==> src/rtl/uart_cmd_decoder.sv <==
// Byte-stream command decoder: parses HDR0 HDR1 CH PAYLOAD CSUM TAIL frames
// and applies per-channel enable/interval updates, with inter-byte timeout.
module uart_cmd_decoder #(
  parameter int          N_CH          = 4,
  parameter int          PAYLOAD_BYTES = 2,
  parameter logic [7:0]  HDR0          = 8'hEE,
  parameter logic [7:0]  HDR1          = 8'hDD,
  parameter logic [7:0]  TAIL_EN       = 8'hCC,
  parameter logic [7:0]  TAIL_DIS      = 8'hBB,
  parameter logic [7:0]  BCAST         = 8'hFF,
  parameter int          TIMEOUT_CYC   = 50000
) (
  input  logic                              clk,
  input  logic                              rst_n,
  input  logic                              wen,
  input  logic [7:0]                        din,
  output logic [N_CH-1:0]                   enable,
  output logic [N_CH*8*PAYLOAD_BYTES-1:0]   interval,
  output logic                              frame_ok,
  output logic                              frame_err,
  output logic [2:0]                        err_code
);

  localparam int IW = 8 * PAYLOAD_BYTES;
  localparam bit TO_EN = (TIMEOUT_CYC > 0);
  localparam int TW = TO_EN ? $clog2(TIMEOUT_CYC + 1) : 1;
  localparam logic [TW-1:0] TO_LAST = TW'(TO_EN ? TIMEOUT_CYC - 1 : 0);
  localparam logic [1:0] PAY_LAST = 2'(PAYLOAD_BYTES - 1);

  typedef enum logic [2:0] {
    IDLE   = 3'd0,
    S_HDR1 = 3'd1,
    S_CH   = 3'd2,
    S_PAY  = 3'd3,
    S_CSUM = 3'd4,
    S_TAIL = 3'd5
  } state_t;

  state_t                 state_r, next_state_s;
  logic [7:0]             ch_r, acc_r;
  logic [IW-1:0]          pay_r;
  logic [1:0]             cnt_r;
  logic                   csum_ok_r;
  logic [TW-1:0]          to_cnt_r;
  logic                   timeout_s;
  logic                   tail_en_s, tail_dis_s;
  logic [N_CH-1:0]        enable_nx_s;
  logic [N_CH*IW-1:0]     interval_nx_s;
  logic                   ok_nx_s, err_nx_s;
  logic [2:0]             code_nx_s;

  // Expiry fires on the idle cycle that would bring the counter to TIMEOUT_CYC.
  assign timeout_s  = TO_EN && (state_r != IDLE) && !wen && (to_cnt_r == TO_LAST);
  assign tail_en_s  = (din == TAIL_EN);
  assign tail_dis_s = (din == TAIL_DIS);

  // State register.
  always_ff @(posedge clk or negedge rst_n) begin
    if (!rst_n) state_r <= IDLE;
    else        state_r <= next_state_s;
  end

  // Next-state logic; timeout overrides byte handling.
  always_comb begin
    next_state_s = state_r;
    if (timeout_s) begin
      next_state_s = IDLE;
    end else if (wen) begin
      case (state_r)
        IDLE:   next_state_s = (din == HDR0) ? S_HDR1 : IDLE;
        S_HDR1: begin
          if (din == HDR1)      next_state_s = S_CH;
          else if (din == HDR0) next_state_s = S_HDR1;
          else                  next_state_s = IDLE;
        end
        S_CH:   next_state_s = S_PAY;
        S_PAY:  next_state_s = (cnt_r == PAY_LAST) ? S_CSUM : S_PAY;
        S_CSUM: next_state_s = S_TAIL;
        S_TAIL: next_state_s = IDLE;
        default: next_state_s = IDLE;
      endcase
    end else begin
      next_state_s = state_r;
    end
  end

  // Next values of the registered outputs: tail evaluation and timeout reporting.
  always_comb begin
    enable_nx_s   = enable;
    interval_nx_s = interval;
    ok_nx_s       = 1'b0;
    err_nx_s      = 1'b0;
    code_nx_s     = err_code;
    if (timeout_s) begin
      err_nx_s  = 1'b1;
      code_nx_s = 3'd4;
    end else if ((state_r == S_TAIL) && wen) begin
      if (!tail_en_s && !tail_dis_s) begin
        err_nx_s  = 1'b1;
        code_nx_s = 3'd1;
      end else if (!csum_ok_r) begin
        err_nx_s  = 1'b1;
        code_nx_s = 3'd2;
      end else if ((ch_r >= 8'(N_CH)) && (ch_r != BCAST)) begin
        err_nx_s  = 1'b1;
        code_nx_s = 3'd3;
      end else begin
        ok_nx_s = 1'b1;
        for (int i = 0; i < N_CH; i++) begin
          if ((ch_r == BCAST) || (ch_r == 8'(i))) begin
            enable_nx_s[i]             = tail_en_s;
            interval_nx_s[i*IW +: IW]  = tail_en_s ? pay_r : {IW{1'b0}};
          end else begin
            enable_nx_s[i] = enable[i];
          end
        end
      end
    end else begin
      ok_nx_s = 1'b0;
    end
  end

  // Frame datapath: channel, payload shift register, checksum accumulator.
  always_ff @(posedge clk or negedge rst_n) begin
    if (!rst_n) begin
      ch_r      <= 8'd0;
      acc_r     <= 8'd0;
      pay_r     <= {IW{1'b0}};
      cnt_r     <= 2'd0;
      csum_ok_r <= 1'b0;
    end else if (wen) begin
      case (state_r)
        S_CH: begin
          ch_r  <= din;
          acc_r <= din;
          cnt_r <= 2'd0;
        end
        S_PAY: begin
          pay_r <= IW'({pay_r, din});
          acc_r <= acc_r ^ din;
          cnt_r <= cnt_r + 2'd1;
        end
        S_CSUM:  csum_ok_r <= (din == acc_r);
        default: ch_r <= ch_r;
      endcase
    end
  end

  // Inter-byte timeout counter, held at zero outside a frame.
  always_ff @(posedge clk or negedge rst_n) begin
    if (!rst_n)                                         to_cnt_r <= {TW{1'b0}};
    else if (!TO_EN || state_r == IDLE || wen || timeout_s) to_cnt_r <= {TW{1'b0}};
    else                                                to_cnt_r <= to_cnt_r + TW'(1);
  end

  // Output registers.
  always_ff @(posedge clk or negedge rst_n) begin
    if (!rst_n) begin
      enable    <= {N_CH{1'b0}};
      interval  <= {(N_CH*IW){1'b0}};
      frame_ok  <= 1'b0;
      frame_err <= 1'b0;
      err_code  <= 3'd0;
    end else begin
      enable    <= enable_nx_s;
      interval  <= interval_nx_s;
      frame_ok  <= ok_nx_s;
      frame_err <= err_nx_s;
      err_code  <= code_nx_s;
    end
  end

endmodule

==> config.mk <==
export PLATFORM = ihp-sg13g2
export DESIGN_NAME = uart_cmd_decoder
export DESIGN_NICKNAME = d
export VERILOG_FILES = /design/src/rtl/uart_cmd_decoder.sv
export SDC_FILE = /design/constraint.sdc
export NUM_CORES = 1
export LEC_CHECK = 0
export BUFFER_PORTS_ARGS = -buffer_cell sg13g2_buf_1
export CAP_MARGIN = 30
export CORE_ASPECT_RATIO = 0.6
export CORE_UTILIZATION = 50
export CTS_CLUSTER_DIAMETER = 100
export CTS_CLUSTER_SIZE = 4
export DETAILED_ROUTE_END_ITERATION = 6
export PLACE_DENSITY = 0.83
export SLEW_MARGIN = 40
export SYNTH_ARGS = -nofsm -noshare
export SYNTH_HDL_FRONTEND = slang
export SYNTH_SLANG_ARGS = --single-unit
export TNS_END_PERCENT = 5
==> constraint.sdc <==
create_clock -name clk -period 4.2 [get_ports clk]
set_clock_uncertainty 0.15 [all_clocks]
set_input_delay 0.21 -clock clk [delete_from_list [all_inputs] [get_ports clk]]
set_output_delay 0.21 -clock clk [all_outputs]
set_load 0.05 [all_outputs]
==> results.yml, run 1 <==
critical_path:
  rr_startpoint: "ch_r[3]"
  critPathSlowestCell: "dlygate4sd3_1"
  startpoint_type: "primary input"
  worstPathRequired_ps: 4290
  r2r_slack_ps: 2100
  cp_max_fo: 8
  path_cells: "dlygate4sd3_1 -> buf_1 -> nand4_1 -> nor4_1 -> o21ai_1 -> nor3_2 -> buf_1 -> buf_1 -> mux2_1"
  cp_common_cell: "buf_1"
  crit_end: "interval[32]"
  r2r_end: "interval[32]"
  path_class: "primary input to register"
  slowest_delay_ps: 340
  worst_r2r_path_depth: 7
  startpoint: "din[0]"
  cp.arrival_ps: 2500
  cp-end-kind: "register"
finish:
  drive_gt1_frac: 0.0897
  final_core_util: 0.634
  final_common_cell: "dfrbpq_1"
  nets: 603
  n_antenna_cell: 0
  area_delta_synth_final_pct: 21.4
  final_cell_mix: "dfrbpq_1 (127), buf_1 (120), mux2_1 (93), nor2_1 (34), buf_8 (33)"
die:
  core_sq_um: 19400
  pin_count: 84
  die_h_um: 145
  placementRows: 28
  start_util: 0.522
  nWellTaps: 0
  die_w_um: 219
  die-area_sq_um: 31800
clock_network:
  cts.sinks: 127
  cts-htree-levels: 5
  cts_tree: "built"
  clk_pin_slew_worst_paths_ps: 20
  cts-root-buf: "buf_8"
  clockBufferDepth: 3
  insertion_delay_ps: 370
  cts_inserted_buffers: 49
grt:
  grt_max_degree: 17
  overflow: 0
  grt_antenna_before_repair: 0
  grt_util_all_layers: 0.0832
  grt_pass1_wl_um: 30100
  grt_pass1_vias: 4111
sta:
  min_period_ps: 2410
  fin_crit_sh: 0.574
  rsz0062_at_grt: "false"
  hold_viol: 0
  slew_viol_final: 0
  worst_slew_pin_slew_ps: 452
  setup_tns_ps: 0
  drv_fanout: 1
  fmaxAchievable_ghz: 0.415
  relSlewSlack: 0.820
  setup_viol: 0
power_and_ir_drop:
  irDropWorstVdd_mv: 3.62
  power.density_nw_per_um2: 266
  p_leak_nw: 549
place:
  dp_hpwl_um: 13900
  gp_congestion: 0.486
  numPortBuffers: 83
min_path:
  hp-start: "din[4]"
  min_path_type: "primary input to register"
drt:
  num_vias: 3794
  wl_metal2_um: 10300
  viasPerCell: 6.42
  dr_wl_metal3_um: 8970
  drtIter0Drc: 241
  wl_per_cell_um: 32.9
  postRouteAntennaNets: 0
  topRoutingLayerUsed: "Metal5"
  metal4_length_um: 135
  drt_pre_antenna_iters: 4
  drt-total-wl_um: 19400
  drcViolationCount: 0
run_status:
  violations: "max-fanout violations"
  outcome: "complete, but fails checks"
synthesis:
  synth_cells: 444
  synth_area_sq_um: 10100
  synthFlopType: "dfrbpq_1"
  synthesis.nets: 455
  ys_seq_elements: 127
  ys_seq_area_frac: 0.614
  yosysWarningCount: 1
  yosysUniqueCellTypes: 29
  postSynthAreaPerCell_sq_um: 22.8
run:
  cap_viol_max_count: 0
-- per-layer routing --
layer	up-vias	GRT usage
Metal1	1933	-
Metal2	1820	0.201
Metal3	39	0.138
Metal4	2	0.000693
Metal5	-	0
-- per-stage QoR --
step	cells	total power, mW	setup WS, ps	cell area (sq um)	hold slack [ps]
6_report	591	3.27	1790	12300	28.2
5_1_grt	591	3.34	1670	12300	20.3
4_1_cts	591	3.27	1850	12300	9.20
3_5_place_dp	532	1.70	1840	10600	148
3_3_place_gp	532	1.69	1980	10600	139
2_1_floorplan	444	1.67	2590	10100	124
-- how the worst min path moves through the flow --
stage	endpoint	depth (start not counted)
floorplan	csum_ok_r	2
global placement	err_code[0]	2
detailed placement	err_code[1]	2
CTS	acc_r[4]	3
global route	acc_r[4]	3
finish	acc_r[4]	3
-- area by class of cell --
| class | instances | area (sq um) |
|---|---|---|
| clock inverter | 1 | 5.44 |
| multi-input combinational | 279 | 3520 |
| timing repair buffer | 129 | 1020 |
| sequential | 127 | 6220 |
| clock buffer | 49 | 1500 |
| inverter | 6 | 32.7 |
| fill | 850 | 7100 |
-- repair_timing --
item	CTS	global route
hold buffers	9	0
hold endpoints to repair	14	0
gates resized for setup	0	0
setup buffers	0	0
-- flip-flops by register name, summed over array words and instances, names as in the netlist, 2 cells and up --
name      flops
ch_r          8
state_r       3
acc_r         8
err_code      3
to_cnt_r     16
cnt_r         2
interval     64
pay_r        16
enable        4
-- cells in the mapped netlist, types with 3 or more instances --
cell type | count | area share
nand4_1 | 8 | 0.0086
xor2_1 | 19 | 0.027
a21oi_1 | 12 | 0.011
dfrbpq_1 | 127 | 0.61
nor3_1 | 3 | 0.0027
xnor2_1 | 4 | 0.0057
a22oi_1 | 4 | 0.0043
nand3_1 | 14 | 0.013
nor4_1 | 8 | 0.0086
and4_1 | 3 | 0.0043
a21o_1 | 3 | 0.0038
nor2b_1 | 4 | 0.0036
buf_1 | 17 | 0.012
buf_4 | 5 | 0.0072
mux2_1 | 93 | 0.17
o21ai_1 | 16 | 0.014
buf_8 | 5 | 0.012
and2_1 | 19 | 0.017
buf_2 | 5 | 0.0045
nor2_1 | 34 | 0.024
nand2_1 | 19 | 0.014
inv_1 | 6 | 0.0032
nand2b_1 | 6 | 0.0054
-- critical path, delay by kind of cell --
family                 cells  cell delay [ps]
AOI/OAI and AO/OA          1              300
buffers and inverters      4             1040
muxes                      1              210
and+or+nand+nor            3              740
-- cells by family (layout without fill, tap and decap cells) --
| group | after synthesis | after routing | share of synthesized area |
|---|---|---|---|
| and+or+nand+nor | 128 | 128 | 0.115 |
| DFF | 127 | 127 | 0.614 |
| muxes | 93 | 93 | 0.166 |
| buffers and inverters | 38 | 185 | 0.0387 |
| AOI/OAI and AO/OA | 35 | 35 | 0.0331 |
| xor gates and xnor gates | 23 | 23 | 0.0329 |
-- power breakdown --
group | switching, mW | internal, mW
Clock | 0.452 | 1.13
Combinational | 0.0329 | 0.0133
Sequential | 0.00133 | 1.64
Power figures use the tool's default switching activity.
==> inputs of run 2 (changes only) <==
- clock period: 4.2 -> 2.31 ns (I/O delays scaled with it)
==> run 2 against run 1 <==
- the flow still finishes with violations (max-fanout violations)
- global-route usage down 0.11 points
- die area did not move
- wire length fell by 1.5%
- sequential power increased by 82%
- cell count up 1.7%
- count of clock-buffer cells in the layout is the same
- setup slack lost 1600 ps
- critical path depth decreased by 1
- sequential share of layout area decreased by 0.43 points
- first-iteration DRC count fell by 28%
- final area up 0.86%
- largest power group unchanged
==> results.yml, run 2 (synthesis gave the netlist of run 1 again) <==
finish:
  reg.largest.list: "interval: 64 flops, pay_r: 16 flops, to_cnt_r: 16 flops"
  nets: 613
  nFillCells: 836
  n_antenna_cell: 0
  fin_cells: 601
  multi_input_area_sq_um: 3520
  layout.area.seq_sq_um: 6220
  final_core_util: 0.639
  final_area_sq_um: 12400
  drive_gt1_frac: 0.0965
  final_cell_mix: "dfrbpq_1 (127), buf_1 (124), mux2_1 (93), nor2_1 (34), buf_8 (34)"
  regMostFlops: "interval"
  largest_reg_flops: 64
  final_common_cell: "dfrbpq_1"
  area_delta_synth_final_pct: 22.4
place:
  dp_hpwl_um: 13900
  numPortBuffers: 83
  gp_congestion: 0.480
  dpl_cell_area_sq_um: 10700
  dp_cells: 541
critical_path:
  critPathSlowestCell: "nor3_2"
  worstPathRequired_ps: 2400
  path_cells: "dlygate4sd3_1 -> buf_1 -> nand4_1 -> nor4_1 -> o21ai_1 -> nor3_2 -> buf_2 -> mux2_1"
  worst_r2r_path_depth: 6
  cp.arrival_ps: 2190
  slowest_delay_ps: 410
  startpoint_type: "primary input"
  cp-end-kind: "register"
  path_class: "primary input to register"
  cp_max_fo: 7
clock_network:
  clockBufferDepth: 3
  clk_pin_slew_worst_paths_ps: 20
  cts-root-buf: "buf_8"
  cts_setup_buffers: 0
  cts-htree-levels: 5
  cts_resized: 0
  insertion_delay_ps: 360
  cts.sinks: 127
  cts_inserted_buffers: 49
  cts_tree: "built"
  holdBufCountCts: 10
power_and_ir_drop:
  power.density_nw_per_um2: 478
  irDropWorstVdd_mv: 6.60
  p_leak_nw: 545
sta:
  relSlewSlack: 0.839
  hold_viol: 0
  rsz0062_at_grt: "false"
  timing.hold.ws_ps: 26.0
  fmaxAchievable_ghz: 0.476
  setup_tns_ps: 0
  min_period_ps: 2100
  drv_fanout: 1
  setup_viol: 0
  fin_crit_sh: 0.910
  worst_slew_pin_slew_ps: 403
  slew_viol_final: 0
die:
  die-area_sq_um: 31800
  placementRows: 28
  pin_count: 84
  nWellTaps: 0
  die_h_um: 145
  start_util: 0.522
  core_sq_um: 19400
  die_w_um: 219
run_status:
  violations: "max-fanout violations"
  outcome: "complete, but fails checks"
grt:
  grt_antenna_before_repair: 0
  grt_pass1_vias: 4150
  grt_util_all_layers: 0.0821
  overflow: 0
  grt_max_degree: 17
  grt_pass1_wl_um: 30000
drt:
  viasPerCell: 6.48
  postRouteAntennaNets: 0
  wl_metal2_um: 9620
  metal4_length_um: 604
  drtIter0Drc: 173
  drt_pre_antenna_iters: 4
  drt-total-wl_um: 19100
  drcViolationCount: 0
  wl_per_cell_um: 31.8
  dr_wl_metal3_um: 8890
  num_vias: 3892
min_path:
  min_path_cells: 4
  min_path_type: "primary input to register"
run:
  cap_viol_max_count: 0
run 2: where the power goes:
group / switching, mW / total [mW] / internal, mW
sequential: 0.00247 / 2.99 / 2.99
clock: 0.808 / 2.86 / 2.05
combinational: 0.0616 / 0.0882 / 0.0265
total: 0.872 / 5.93 / 5.06
run 2: layout make-up:
class                           count  share of cell area
Timing Repair Buffer              139              0.0905
Multi-Input combinational cell    279               0.284
Clock inverter                      1            0.000439
Clock buffer                       49               0.121
Sequential cell                   127               0.501
Inverter                            6             0.00263
run 2: layer usage:
layer   global-route usage  part of all wire
Metal2               0.196              0.50
Metal3               0.137              0.47
Metal4             0.00263             0.032
Metal5                   0           0.00010
run 2: final timing paths:
| kind | endpoint | from | slack (ps) |
|---|---|---|---|
| max reg2reg | interval[39] | state_r[0] | 410 |
| min reg2reg | csum_ok_r | csum_ok_r | 150 |
| max in group asynchronous | interval[40] | rst_n | 990 |
| min in group asynchronous | interval[51] | rst_n | 330 |
| min | err_code[1] | din[2] | 30 |
| max | interval[39] | din[7] | 210 |
run 2: worst max-delay path, delay by kind of cell:
| family | cells | cell delay, ps |
|---|---|---|
| AO/OA/AOI/OAI | 1 | 290 |
| buffers and inverters | 3 | 750 |
| multiplexers | 1 | 180 |
| AND/OR/NAND/NOR | 3 | 860 |
run 2: through the flow:
step / setup WS, ps / power (mW)
6_report: 208 / 5.93
3_3_place_gp: 390 / 3.08
4_1_cts: 253 / 5.94
5_1_grt: 106 / 6.08
2_1_floorplan: 791 / 3.04
3_5_place_dp: 275 / 3.09
==> inputs of run 3 (changes only) <==
- SETUP_SLACK_MARGIN: unset -> 0.3
==> run 3 against run 2 <==
- the run still ends with max-fanout violations unresolved
- clock power barely moved
- total power grew 0.14%
- combinational power up 3.2%
- core utilization rose by 0.65 points
==> results.yml, run 3 (synthesis gave the netlist of run 1 again) <==
run_status:
  outcome: "complete, but fails checks"
  violations: "max-fanout violations"
sta:
  min_period_ps: 1980
  rsz0062_at_grt: "true"
  worst_slew_pin_slew_ps: 396
  relSlewSlack: 0.842
  drv_fanout: 1
  fin_crit_sh: 0.859
  fmaxAchievable_ghz: 0.504
  setup_tns_ps: 0
  slew_viol_final: 0
  setup_viol: 0
  hold_viol: 0
power_and_ir_drop:
  p_comb_frac: 0.015
  p_int_mw: 5.06
  seq_power_share: 0.503
  irDropWorstVdd_mv: 6.62
  swShare: 0.148
  finalPower_mw: 5.94
  power_frac_clock: 0.482
  p_sw_mw: 0.879
  p_leak_nw: 540
  power.density_nw_per_um2: 474
critical_path:
  cp_max_fo: 7
  cp.arrival_ps: 2070
  path_class: "primary input to register"
  worst_r2r_path_depth: 8
  cp-end-kind: "register"
  startpoint: "din[1]"
  r2r_slack_ps: 380
  worstPathRequired_ps: 2400
  rr_startpoint: "state_r[1]"
  r2r_end: "acc_r[7]"
  crit_end: "interval[24]"
  startpoint_type: "primary input"
die:
  die_h_um: 145
  placementRows: 28
  pin_count: 84
  start_util: 0.522
  die_w_um: 219
  nWellTaps: 0
  core_sq_um: 19400
  die-area_sq_um: 31800
finish:
  area_delta_synth_final_pct: 23.7
  final_area_sq_um: 12500
  final_cell_mix: "buf_1 (128), dfrbpq_1 (127), mux2_1 (93), buf_8 (35), nor2_1 (34)"
  nets: 623
  reg.largest.list: "interval: 64 flops, pay_r: 16 flops, to_cnt_r: 16 flops"
  final_common_cell: "buf_1"
  n_antenna_cell: 0
  largest_reg_flops: 64
  regMostFlops: "interval"
  drive_gt1_frac: 0.0982
drt:
  dr_wl_metal3_um: 8910
  drt_pre_antenna_iters: 5
  metal4_length_um: 606
  drt-total-wl_um: 19500
  viasPerCell: 6.40
  num_vias: 3909
  drcViolationCount: 0
  wl_metal2_um: 9960
  wl_per_cell_um: 31.9
  drtIter0Drc: 179
  postRouteAntennaNets: 0
clock_network:
  insertion_delay_ps: 360
  cts_tree: "built"
  cts.sinks: 127
  cts_inserted_buffers: 49
  clockBufferDepth: 3
  cts-root-buf: "buf_8"
  clk_pin_slew_worst_paths_ps: 20
  cts_resized: 0
  cts-htree-levels: 5
place:
  dp_hpwl_um: 13900
  numPortBuffers: 83
  gp_congestion: 0.480
  dpl_cell_area_sq_um: 10700
grt:
  grt_pass1_wl_um: 30200
  grt_pass1_vias: 4165
  overflow: 0
  grt_util_all_layers: 0.0828
  grt_antenna_before_repair: 0
  grt_max_degree: 17
min_path:
  hp-start: "din[6]"
  min_path_type: "primary input to register"
run:
  cap_viol_max_count: 0
## run 3: area by class of cell
class	instances	area, sq um
flip-flops and latches	127	6220
fillers	823	6870
clock inverters	1	5.44
repair buffers	149	1250
multi-input cells	279	3520
clock buffers	49	1500
inverters	6	32.7
## run 3: how the worst min path moves through the flow
stage,endpoint,slack (ps),cells after the start
3_3_place_gp,csum_ok_r,150,2
3_5_place_dp,csum_ok_r,150,2
2_1_floorplan,acc_r[0],60,0
6_report,pay_r[6],20,3
4_1_cts,acc_r[2],0.7,4
5_1_grt,pay_r[6],20,3
## run 3: timing repair
item	4_1_cts	5_1_grt
endpoints found under the hold margin	22	0
setup endpoints to repair	0	44
setup buffers	0	6
hold buffers	14	0
## run 3: worst max-delay path, stage by stage
cell	delay, ps
dlygate4sd3_1	360
buf_1	190
nand2_1	130
nor4_1	220
o21ai_1	280
nor3_2	270
buf_1	270
mux2_1	220
## run 3: metal layers
metal,GRT usage,share of wire,vias to the layer above
Metal1,-,-,1985
Metal2,0.197,0.51,1826
Metal3,0.138,0.46,96
Metal4,0.00263,0.031,2
Metal5,0,0.00031,-
## run 3: stage by stage
stage	cells	setup WS, ps	util	hold WS, ps
floorplan	444	791	-	62.5
global placement	541	390	0.553	149
detailed placement	541	275	0.553	152
CTS	605	323	0.643	0.699
global route	611	232	0.646	18.8
finish	611	326	0.646	17.2
## run 3: power by group through the flow
stage / registers, mW / logic, mW / clock network, mW
floorplan: 3.02 / 0.0235 / 0
finish: 2.99 / 0.0910 / 2.86
global placement: 3.01 / 0.0736 / 0
CTS: 2.99 / 0.0896 / 2.87
global route: 2.99 / 0.0973 / 3.00
detailed placement: 3.01 / 0.0766 / 0
